`config.mk`:
```
export PLATFORM = ihp-sg13g2
export DESIGN_NAME = func_sweep
export DESIGN_NICKNAME = d
export VERILOG_FILES = /design/src/rtl/func_sweep.sv
export SDC_FILE = /design/constraint.sdc
export NUM_CORES = 1
export LEC_CHECK = 0
export BUFFER_PORTS_ARGS = -buffer_cell sg13g2_buf_4
export CORE_MARGIN = 18
export CORE_UTILIZATION = 45
export DETAILED_ROUTE_END_ITERATION = 8
export PLACE_DENSITY = 0.64
export SETUP_SLACK_MARGIN = 0.02
export SYNTH_ARGS = -nofsm -noshare
export SYNTH_HDL_FRONTEND = slang
export SYNTH_SLANG_ARGS = --single-unit
```
`constraint.sdc`:
```
create_clock -name clk -period 1.35 [get_ports clk]
set_input_delay 0.0675 -clock clk [delete_from_list [all_inputs] [get_ports clk]]
set_output_delay 0.0675 -clock clk [all_outputs]
set_load 0.005 [all_outputs]
```
`src/rtl/func_sweep.sv`:
```
// Exhaustive truth-table sweeper for a 5-input combinational function.
// Optional golden-table comparator and match port are enabled with FUNC_SWEEP_CMP_EN.
module func_sweep #(
  parameter int unsigned SETTLE   = 1,
  parameter logic [31:0] EXPECTED = 32'h0
) (
  input  logic        clk,
  input  logic        rst,
  input  logic        start,
  input  logic        f_in,
  output logic        a,
  output logic        b,
  output logic        c,
  output logic        d,
  output logic        e,
  output logic        busy,
  output logic        done,
  output logic [31:0] table_out,
  output logic [5:0]  ones_cnt
`ifdef FUNC_SWEEP_CMP_EN
  ,
  output logic        match
`endif
);

  // Settle count must fit the 4-bit counter and be nonzero.
  if ((SETTLE < 1) || (SETTLE > 15) || ($bits(EXPECTED) != 32)) begin : g_bad_settle
    $fatal(1, "func_sweep: SETTLE must be in 1..15");
  end

  localparam logic [3:0] SETTLE_LAST = 4'(SETTLE - 1);

  typedef enum logic [1:0] {
    ST_IDLE   = 2'd0,
    ST_WAIT   = 2'd1,
    ST_SAMPLE = 2'd2,
    ST_DONE   = 2'd3
  } state_t;

  state_t      state_r, state_s;
  logic [4:0]  idx_r, idx_s;
  logic [3:0]  cnt_r, cnt_s;
  logic [31:0] table_r, table_s;
  logic [5:0]  ones_r, ones_s;
  logic        busy_r, busy_s;
  logic        done_r, done_s;
`ifdef FUNC_SWEEP_CMP_EN
  logic        match_r, match_s;
`endif

  // Next-state and next-register values; every output is taken from a register.
  always_comb begin
    state_s = state_r;
    idx_s   = idx_r;
    cnt_s   = cnt_r;
    table_s = table_r;
    ones_s  = ones_r;
    busy_s  = busy_r;
    done_s  = 1'b0;
`ifdef FUNC_SWEEP_CMP_EN
    match_s = match_r;
`endif
    case (state_r)
      ST_IDLE: begin
        if (start) begin
          idx_s   = 5'd0;
          cnt_s   = 4'd0;
          table_s = 32'd0;
          ones_s  = 6'd0;
          busy_s  = 1'b1;
`ifdef FUNC_SWEEP_CMP_EN
          match_s = 1'b0;
`endif
          state_s = ST_WAIT;
        end else begin
          state_s = ST_IDLE;
        end
      end
      ST_WAIT: begin
        cnt_s = cnt_r + 4'd1;
        if (cnt_r == SETTLE_LAST) begin
          state_s = ST_SAMPLE;
        end else begin
          state_s = ST_WAIT;
        end
      end
      ST_SAMPLE: begin
        table_s[idx_r] = f_in;
        ones_s         = ones_r + {5'd0, f_in};
        // The last vector leaves the sweep instead of wrapping idx.
        if (idx_r == 5'd31) begin
          busy_s  = 1'b0;
          done_s  = 1'b1;
`ifdef FUNC_SWEEP_CMP_EN
          match_s = (table_s == EXPECTED);
`endif
          state_s = ST_DONE;
        end else begin
          idx_s   = idx_r + 5'd1;
          cnt_s   = 4'd0;
          state_s = ST_WAIT;
        end
      end
      ST_DONE: begin
        state_s = ST_IDLE;
      end
      default: begin
        busy_s  = 1'b0;
        state_s = ST_IDLE;
      end
    endcase
  end

  // State and datapath registers with asynchronous reset.
  always_ff @(posedge clk or posedge rst) begin
    if (rst) begin
      state_r <= ST_IDLE;
      idx_r   <= 5'd0;
      cnt_r   <= 4'd0;
      table_r <= 32'd0;
      ones_r  <= 6'd0;
      busy_r  <= 1'b0;
      done_r  <= 1'b0;
`ifdef FUNC_SWEEP_CMP_EN
      match_r <= 1'b0;
`endif
    end else begin
      state_r <= state_s;
      idx_r   <= idx_s;
      cnt_r   <= cnt_s;
      table_r <= table_s;
      ones_r  <= ones_s;
      busy_r  <= busy_s;
      done_r  <= done_s;
`ifdef FUNC_SWEEP_CMP_EN
      match_r <= match_s;
`endif
    end
  end

  assign {a, b, c, d, e} = idx_r;
  assign busy            = busy_r;
  assign done            = done_r;
  assign table_out       = table_r;
  assign ones_cnt        = ones_r;
`ifdef FUNC_SWEEP_CMP_EN
  assign match           = match_r;
`endif

endmodule

```
* Word level (Yosys, flattened, before mapping)
Index checks and enable logic that the tools add are counted.
** Storage, ports and cells
- Logic and storage cells :: 50
- Output and inout bits :: 45
- Input port bits :: 4
- Register bits :: 51
** Cells by class
- Equality and inequality tests :: 7
- Muxes and demuxes :: 22
- $lt $le $gt $ge :: 2
- $add $sub $neg :: 3
- Reductions and logical operators :: 9
** Operators by type and width (number)
- $pmux 32 s2 :: 1
- $bwmux 32 :: 1
- $mux 32 :: 1
- $pmux 4 s3 :: 1
- $pmux 6 s2 :: 1
- $mux 5 :: 2
- $pmux 5 s2 :: 1
- $reduce_and 3->1 :: 3
- $mux 4 :: 2
- $pmux 2 s4 :: 1
- $add 6x1->6 :: 1
- $lt 5x6->1 const B :: 1
- $mux 1 :: 6
- $mux 6 :: 1
- $ne 2x2->1 const B :: 3
- $add 5x1->5 const B :: 1
- $demux 1 s5 :: 1
- $eq 5x5->1 const B :: 1
- $ge 5x1->1 const B :: 1
- $add 4x1->4 const B :: 1
- $eq 2x2->1 const B :: 2
- $logic_not 4->1 :: 1
- $mux 2 :: 2
- $reduce_bool 3->1 :: 1
- other kinds (6) :: 6

* Longest topological paths before layout
Gate-level depths: netlist of run 1.
- Word-level depth :: 6
- Mapped depth :: 7
- Gate-level depth less buffers :: 4

* Least setup slack after synthesis of run 1
No wires, ideal clock.
- Path type :: flip-flop to flip-flop
- From :: register state_r[1]
- To :: register table_r[16], in the netlist table_out[16]
- Arrival :: 0.781 ns
- Period minus slack after synthesis :: 0.907 ns
- Setup slack :: 0.443 ns
- Cell stages (with the launch flop) :: 8
- Setup time :: 0.126 ns
- Data required time :: 1.224 ns
- Path buffers :: 3
- Cells stage by stage :: dfrbpq_1 -> buf_8 -> nor2_2 -> or2_1 -> buf_1 -> buf_4 -> nor4_1 -> o21ai_1
** Between the ends
- Cells in the longest elaborated chain, start to end :: 3
- Elaborated cells between the ends (all ways) :: 6
- Those cells by class :: eq/ne: 2; mux: 1; reduce/logical: 3
** Ends and longest elaborated chain
- start, declared :: RTL line 40 : state_t state_r, state_s;
- start signal, assigned :: RTL line 128 : state_r <= state_s;
- $eq 2x2->1 / $logic_not 2->1 (equally long branches) :: RTL line 63 : case (state_r)
- $reduce_bool 2->1 (no source line) / $ne 2x2->1 (equally long branches)
- $reduce_and 2->1 (no source line)
- end signal, assigned :: RTL line 131 : table_r <= table_s;
- end, declared :: RTL line 43 : logic [31:0] table_r, table_s;
Parallel ways exist; a longest one is shown, timed or not.
A chain may end at the register's enable or synchronous reset.

* Final worst setup path of run 1
- From :: register state_r[1]
- To :: register table_r[2], in the netlist table_out[2]
The elaborated chain is that of the path after synthesis.

==> out/summary.txt, run 1 <==
Port bufs - 48
Clock skew - 0.006001 ns
Worst EP required - 1.45 ns
P_leak - 329.7 nW
Initial core utilization - 46.02%
Wire length per cell - 24.78 um
Post-cts resize count - 0
Clock latency on the worst-skew pair - 0.24 ns
Core Area - 10,580 um^2
Tapcell count - 0
Total GRT Usage - 6.882%
Share of cells above drive strength 1 - 17.32%
Crit path launch type - flop
Tightest Pin Transition - 0.2677 ns
Clock root cell - buf_4
Post-Place Setup Slack - 0.1921 ns
Fill cells - 615
Die area - 19,610 um^2
Vias post-DR - 2,346
Routed WL - 9.442 mm
Worst-path fanout max - 7
DR pass1 iterations - 4
Worst VDD drop - 8.571 mV
Clock transition at path regs - 0.05 ns
Syn Area/Cell - 16.23 um^2
Cts bufs inserted - 9
Synth Cell Area - 4870 um^2
Type of the worst min-delay path - in2reg
TNS Setup - 0 ns
Final min period - 1.182 ns
Max-fanout violation count - 0
Max_cap viols - 0
Die width - 140.0 um
Hold Startpoint - start
Flip-flop and latch count after synthesis - 51
Nets - 382
Sequential share of the synthesized area - 51.31%
Pwr/cell area - 626.7 nW/um^2
Vias in the first global route - 2,458
Layout Area Growth over Synthesis - 18.22%
H-Tree Depth - 3
Period utilization - 87.58%
Kind of critical path - reg2reg
Final setup vio count - 0
Antenna violations before repair - 0
RePlAce Congestion - 0.4707
Most frequent cells in the layout - buf_4 (58), dfrbpq_1 (51), o21ai_1 (45)
Worst EP arrival - 1.28 ns
Unrepaired setup endpoints after global routing - no
Avg Vias per Cell - 6.157
Most common cell after layout, fill and taps aside - buf_4
Final max-slew violation count - 0
WHS Path Cells - 3
Max Buffers Root-to-Sink - 2
Post-CTS Setup Bufs - 0
Syn Inst Count - 300
Synthesized net count - 304
Power, Total - 3.608 mW
Pin count of the biggest net entering global routing - 9
Rel. slew slack - 89.33%
Final worst setup slack - 0.1676 ns
Gr ovfl total - 0
Antenna cells - 0
Clock sinks - 51
Worst r2r src - state_r[1]
Top_reg_cell synth - dfrbpq_1
Crit end category - flop
Crit path from - state_r[1]
CTS tree - done
Yosys warning count - 1
Synth unique cells - 31
Status - finished clean
Die H - 140.0 um
DRC Markers - 0
Fmax - 845.8 MHz
Row Count - 27
ANT nets after route - 0
Worst Reg-to-Reg Cells - 6
CTS hold repair buffers - 0
First-pass GRT wire length - 15.29 mm
Final hold slack - 0.06932 ns
Final hold vios - 0
Ports - 49
DR iter-0 viols - 195
DP HPWL - 7.417 mm
==> area by class of cell <==
cell class              instances  area [um^2]  area share, %
flip-flops and latches         51         2498          43.40
multi-input cells             213         2012          34.95
repair buffers                 91         1023          17.77
clock buffers                   9        130.6          2.269
inverters                      12        65.32          1.135
clock inverters                 5        27.22         0.4727
==> worst max-delay path: stages, from the launching register on <==
cell and delay [ns]:
dfrbpq_1 0.26, buf_1 0.16, inv_1 0.11, nand2b_1 0.13
buf_1 0.19, nand2_1 0.09, o21ai_1 0.11
==> registers in the layout (all words and copies together) (netlist names) <==
register / flops
table_out: 32
ones_cnt: 6
idx_r: 5
cnt_r: 4
state_r: 2
busy: 1
done: 1
==> synth_stat cells, types with 5 or more instances <==
cell / count / area (um^2)
a21o_1: 5 / 63.50
a21oi_1: 12 / 108.9
and2_1: 5 / 45.36
buf_1: 10 / 72.58
buf_2: 5 / 45.36
buf_8: 5 / 117.9
dfrbpq_1: 51 / 2498
inv_1: 12 / 65.32
nand2_1: 40 / 290.3
nand2b_1: 9 / 81.65
nand3_1: 17 / 154.2
nand3b_1: 5 / 63.50
nor2_1: 17 / 123.4
nor3_1: 15 / 136.1
nor4_1: 9 / 97.98
o21ai_1: 45 / 408.2
or2_1: 5 / 45.36
or4_1: 11 / 159.7
==> routing by layer <==
layer / part of all wire (%) / GRT usage (%) / wire length [um]
Metal2: 53 / 17.71 / 5018
Metal3: 44 / 10.59 / 4164
Metal4: 2.7 / 0.1196 / 259
Metal5: 0 / 0 / 0
==> path summary, 6_finish.rpt <==
check / slack [ns] / end
min reg2reg: 0.30 / table_out[24]
min in group asynchronous: 0.17 / table_out[2]
max in group asynchronous: 0.85 / table_out[25]
max: 0.17 / table_out[2]
max reg2reg: 0.17 / table_out[2]
min: 0.07 / state_r[0]
==> report_power, final <==
| part | switching, mW | internal, mW |
|---|---|---|
| Combinational | 0.435 | 0.262 |
| Sequential | 0.107 | 2.23 |
| Clock | 0.322 | 0.257 |
==> cell families after synthesis <==
logic type      after synthesis  share of synthesized area (%)
mux                           1                         0.3726
flops                        51                          51.31
compound gates               69                          13.71
simple gates                142                          26.94
buf+inv                      36                          7.377
xor+xnor                      1                         0.2981
==> stage by stage <==
stage | cells | util, % | instance area [um^2]
after floorplan | 300 | - | 4870
after global placement | 367 | 52.92 | 5599
after detailed placement | 367 | 52.92 | 5599
after CTS | 381 | 54.41 | 5757
after global routing | 381 | 54.41 | 5757
final | 381 | 54.41 | 5757
(Power assumes the default switching activity.)
==> run 2, diff against run 1 <==
==> constraint.sdc (replaced) <==
create_clock -name clk -period 1.2 [get_ports clk]
set_input_delay 0.24 -clock clk [delete_from_list [all_inputs] [get_ports clk]]
set_output_delay 0.24 -clock clk [all_outputs]
set_load 0.005 [all_outputs]
==> run 2 against run 1 <==
Effect of this change:
- combinational power increased by 19%
- total power increased by 13%
- fmax increased by 6.8%
- sequential power increased by 12%
- global-route usage decreased by 0.12 points
- utilization increased by 0.96 points
- sequential cell count unchanged
- final area increased by 1.8%
- highest routed layer is now Metal5
- die area unchanged
- clock power increased by 12%
- register-to-register slack got worse by 0.07 ns
==> out/summary.txt, run 2 (synthesized netlist as in run 1, its figures left out) <==
Buf+Inv Stages, Crit Path - 3
Post-Place Setup Slack - 0.1105 ns
Antenna cells - 0
Antenna violations before repair - 0
Max_cap viols - 0
Most common cell after layout, fill and taps aside - buf_4
Period utilization - 92.21%
Most frequent cells in the layout - buf_4 (57), dfrbpq_1 (51), o21ai_1 (45)
Slowest stage delay, CP - 0.24 ns
Post-layout utilization of the core - 55.37%
Status - finished clean
Final hold vios - 0
DR iter-0 viols - 110
Worst r2r src - idx_r[2]
Rel. slew slack - 89.35%
Row Count - 27
Post-CTS Setup Bufs - 0
Tightest Pin Transition - 0.2670 ns
Die area - 19,610 um^2
Area post-placement - 5692 um^2
Final worst setup slack - 0.09343 ns
Post-cts resize count - 0
Sequential cell area - 2498 um^2
Fmax - 903.7 MHz
CTS tree - done
Final min period - 1.107 ns
Vias in the first global route - 2,469
First-pass GRT wire length - 15.09 mm
Crit end category - flop
Clock sinks - 51
Cts bufs inserted - 9
Crit-path slowest cell - dfrbpq_1
Tapcell count - 0
DR pass1 iterations - 4
Max Buffers Root-to-Sink - 2
Avg Vias per Cell - 6.074
Worst VDD drop - 6.817 mV
Unrepaired setup endpoints after global routing - no
ANT nets after route - 0
Share of cells above drive strength 1 - 19.18%
Kind of critical path - reg2reg
Fill cells - 616
Crit path launch type - flop
Ports - 49
Die H - 140.0 um
Vias post-DR - 2,375
Worst EP required - 1.31 ns
Pin count of the biggest net entering global routing - 9
Worst Reg-to-Reg Cells - 5
Type of the worst min-delay path - in2reg
Worst EP arrival - 1.22 ns
Hold Startpoint - start
Wire length per cell - 23.88 um
CP Depth - 5
Clock root cell - buf_4
Most Frequent Cell on Critical Path - buf_1
Flop-to-flop setup slack - 0.09 ns
Worst-path cell chain - buf_1 -> buf_1 -> buf_1 -> nor4_1 -> o21ai_1
CP top delay family - buffers and inverters
Hold Crit Endpoint - state_r[0]
Core Area - 10,580 um^2
Final max-slew violation count - 0
CTS hold repair buffers - 0
Cell area after layout - 5859 um^2
Die width - 140.0 um
TNS Setup - 0 ns
Layout Area Growth over Synthesis - 20.31%
Pwr/cell area - 699.0 nW/um^2
Max FFs per register - 32
Initial core utilization - 46.02%
Clock skew - 0.004900 ns
Max-fanout violation count - 0
Final setup vio count - 0
DP HPWL - 7.277 mm
Routed WL - 9.338 mm
Port bufs - 48
Worst-path fanout max - 8
P_leak - 322.6 nW
WHS Path Cells - 3
Multi-input combinational cell area - 2019 um^2
Reg2reg end - table_out[16]
Nets - 392
Total GRT Usage - 6.763%
Fin cells - 391
DRC Markers - 0
Clock transition at path regs - 0.05 ns
RePlAce Congestion - 0.4741
Gr ovfl total - 0
Inst Count DP - 377
Clock latency on the worst-skew pair - 0.23 ns
H-Tree Depth - 3
==> run 2: cell count changes in the layout (fill, tap and decap cells not counted), sizes merged <==
cell	delta
buf	+10
==> run 2: stage by stage <==
stage,hold WS [ns],total power [mW]
after detailed placement,0.2858,3.470
final,0.2506,4.095
after CTS,0.2342,4.113
after floorplan,0.2746,3.247
after global routing,0.2280,4.298
after global placement,0.2877,3.462
==> run 2: worst max path at each step <==
stage | start | endpoint
floorplan | state_r[1] | table_out[16]
global placement | f_in | table_out[2]
detailed placement | f_in | table_out[13]
CTS | idx_r[2] | table_out[16]
global route | idx_r[2] | table_out[19]
finish | idx_r[2] | table_out[16]
==> run 2: area by class of cell <==
cell class | count | share of cell area (%)
sequential | 51 | 42.64
timing repair buffer | 101 | 19.05
clock inverter | 5 | 0.4645
clock buffer | 9 | 2.230
inverter | 12 | 1.146
multi-input combinational | 213 | 34.47
==> run 2: metal layers <==
layer / GRT usage [%] / vias to the layer above / routed length [um]
Metal4: 0 / 3 / 223
Metal5: 0 / - / 51
Metal1: - / 1263 / -
Metal2: 16.70 / 1070 / 4796
Metal3: 11.03 / 39 / 4266
==> run 2: where the power goes <==
part	total [mW]	internal, mW	switching, mW
clock network	0.648	0.289	0.359
registers	2.62	2.50	0.115
logic	0.829	0.329	0.500
total	4.10	3.12	0.974
==> run 2: worst register-to-register path: cells and delay by family (launching register included) <==
| kind | cells | stage delay, ns |
|---|---|---|
| buffers and inverters | 3 | 0.43 |
| DFF | 1 | 0.24 |
| and+or+nand+nor | 1 | 0.21 |
| AOI/OAI and AO/OA | 1 | 0.11 |
==> run 3, diff against run 2 <==
--- a/config.mk
+++ b/config.mk
@@ -11,3 +11,3 @@
 export DETAILED_ROUTE_END_ITERATION = 8
-export PLACE_DENSITY = 0.64
+export PLACE_DENSITY = 0.67
 export SETUP_SLACK_MARGIN = 0.02
==> constraint.sdc (replaced) <==
create_clock -name clk -period 0.9 [get_ports clk]
set_input_delay 0.18 -clock clk [delete_from_list [all_inputs] [get_ports clk]]
set_output_delay 0.18 -clock clk [all_outputs]
set_load 0.01 [all_outputs]
==> run 3 against run 2 <==
Effect of this change:
- the flow now finishes with violations (setup timing)
- clock power rose by 37%
- non-clock buffer count grew 76
- global-route usage increased by 0.98 points
- critical endpoint is now table_out[8]
- largest cell class unchanged
==> out/summary.txt, run 3 (synthesized netlist as in run 1, its figures left out) <==
Status - finished, violations left
Failing checks - setup timing
Initial core utilization - 46.02%
Crit path launch type - flop
Crit path from - state_r[1]
Nets - 468
Vias in the first global route - 2,786
Kind of critical path - reg2reg
Post-layout utilization of the core - 69.36%
WHS Path Cells - 3
Crit-path slowest cell - dfrbpq_2
Hold Startpoint - start
Tapcell count - 0
Total GRT Usage - 7.739%
DR iter-0 viols - 165
Wire length per cell - 24.25 um
Final min period - 1.004 ns
Die area - 19,610 um^2
DRT Metal2 WL - 6.320 mm
Most frequent cells in the layout - buf_4 (62), buf_1 (62), o21ai_1 (45)
Rel. slew slack - 91.21%
Share of cells above drive strength 1 - 42.83%
Max_cap viols - 0
Period utilization - 111.5%
DR pass1 iterations - 4
Clock skew - 0.005139 ns
Worst VDD drop - 16.03 mV
Core Area - 10,580 um^2
Final worst setup slack - -0.1035 ns
Die width - 140.0 um
Vias post-DR - 2,753
Clock transition at path regs - 0.05 ns
Cts bufs inserted - 9
Reg2reg end - table_out[8]
Worst-path fanout max - 6
CTS tree - done
Die H - 140.0 um
ANT nets after route - 0
Avg Vias per Cell - 5.895
H-Tree Depth - 3
Max Buffers Root-to-Sink - 2
Worst-path cell chain - nor2_2 -> or2_2 -> buf_1 -> nor4_2 -> o21ai_1
Hold Crit Endpoint - state_r[0]
Final hold slack - 0.1817 ns
Metal4 wire length - 314 um
Max FFs per register - 32
Slowest stage delay, CP - 0.22 ns
Worst r2r src - state_r[1]
Flop-to-flop setup slack - -0.10 ns
Crit end category - flop
P_leak - 268.3 nW
Layout Area Growth over Synthesis - 50.71%
Final setup vio count - 39
Gr ovfl total - 0
DRC Markers - 0
Worst EP required - 1.02 ns
DP HPWL - 7.939 mm
Routed WL - 11.32 mm
Pin count of the biggest net entering global routing - 9
Tightest Pin Transition - 0.2203 ns
Type of the worst min-delay path - in2reg
Row Count - 27
First-pass GRT wire length - 17.40 mm
Worst Reg-to-Reg Cells - 5
Port bufs - 48
RePlAce Congestion - 0.4846
Antenna violations before repair - 0
Clock root cell - buf_4
Antenna cells - 0
Unrepaired setup endpoints after global routing - yes
Pwr/cell area - 854.9 nW/um^2
Wire length on Metal3 - 4.688 mm
Worst EP arrival - 1.12 ns
Max-fanout violation count - 0
Final max-slew violation count - 0
Clock latency on the worst-skew pair - 0.24 ns
CTS hold repair buffers - 0
Clock sinks - 51
Ports - 49
Final hold vios - 0
Fmax - 996.5 MHz
## run 3: routing by layer
layer | GRT usage (%) | up-vias | part of all wire (%)
Metal5 | 0 | - | 0
Metal4 | 0 | 0 | 2.8
Metal3 | 11.35 | 68 | 41
Metal2 | 20.79 | 1262 | 56
Metal1 | - | 1423 | -
## run 3: worst max-delay path, delay by kind of cell (launching register included)
kind / cells / cell delay, ns
AO/OA/AOI/OAI: 1 / 0.10
buffers and inverters: 1 / 0.11
flip-flops: 1 / 0.22
AND/OR/NAND/NOR: 3 / 0.45
## run 3: report_power, final
group / switching [mW] / internal (mW)
logic: 0.929 / 0.973
clock network: 0.501 / 0.386
registers: 0.138 / 3.35
## run 3: worst max-delay path by stage
stage | endpoint | slack (ns) | depth (start not counted)
after floorplan | table_out[16] | -0.0008 | 7
after global placement | table_out[11] | -0.1 | 6
after detailed placement | table_out[11] | -0.10 | 6
after CTS | a | -0.04 | 4
after global routing | table_out[8] | -0.16 | 5
final | table_out[8] | -0.10 | 5
## run 3: repair_timing
action	4_1_cts	5_1_grt
endpoints found under the setup margin	54	58
setup buffers	15	16
cloned	0	0
pin swaps	24	32
gates resized for setup	68	63
## run 3: layout make-up
cell class	instances	area [um^2]
clock inverters	5	27.22
multi-input cells	213	2341
clock buffers	9	130.6
flip-flops and latches	51	2511
fillers	481	3242
repair buffers	177	2261
inverters	12	68.95
## run 3: per-stage QoR
stage                TNS [ns]  instances  setup slack (ns)  area (um^2)  power (mW)
finish                 -1.827        467           -0.1035         7339       6.274
global route           -4.687        467           -0.1555         7339       6.544
CTS                   -0.3725        452          -0.03545         6855       6.075
detailed placement     -1.856        423           -0.1048         6176       4.875
global placement       -1.649        423          -0.09905         6176       4.837
floorplan           -0.002623        300        -0.0008123         4926       4.384
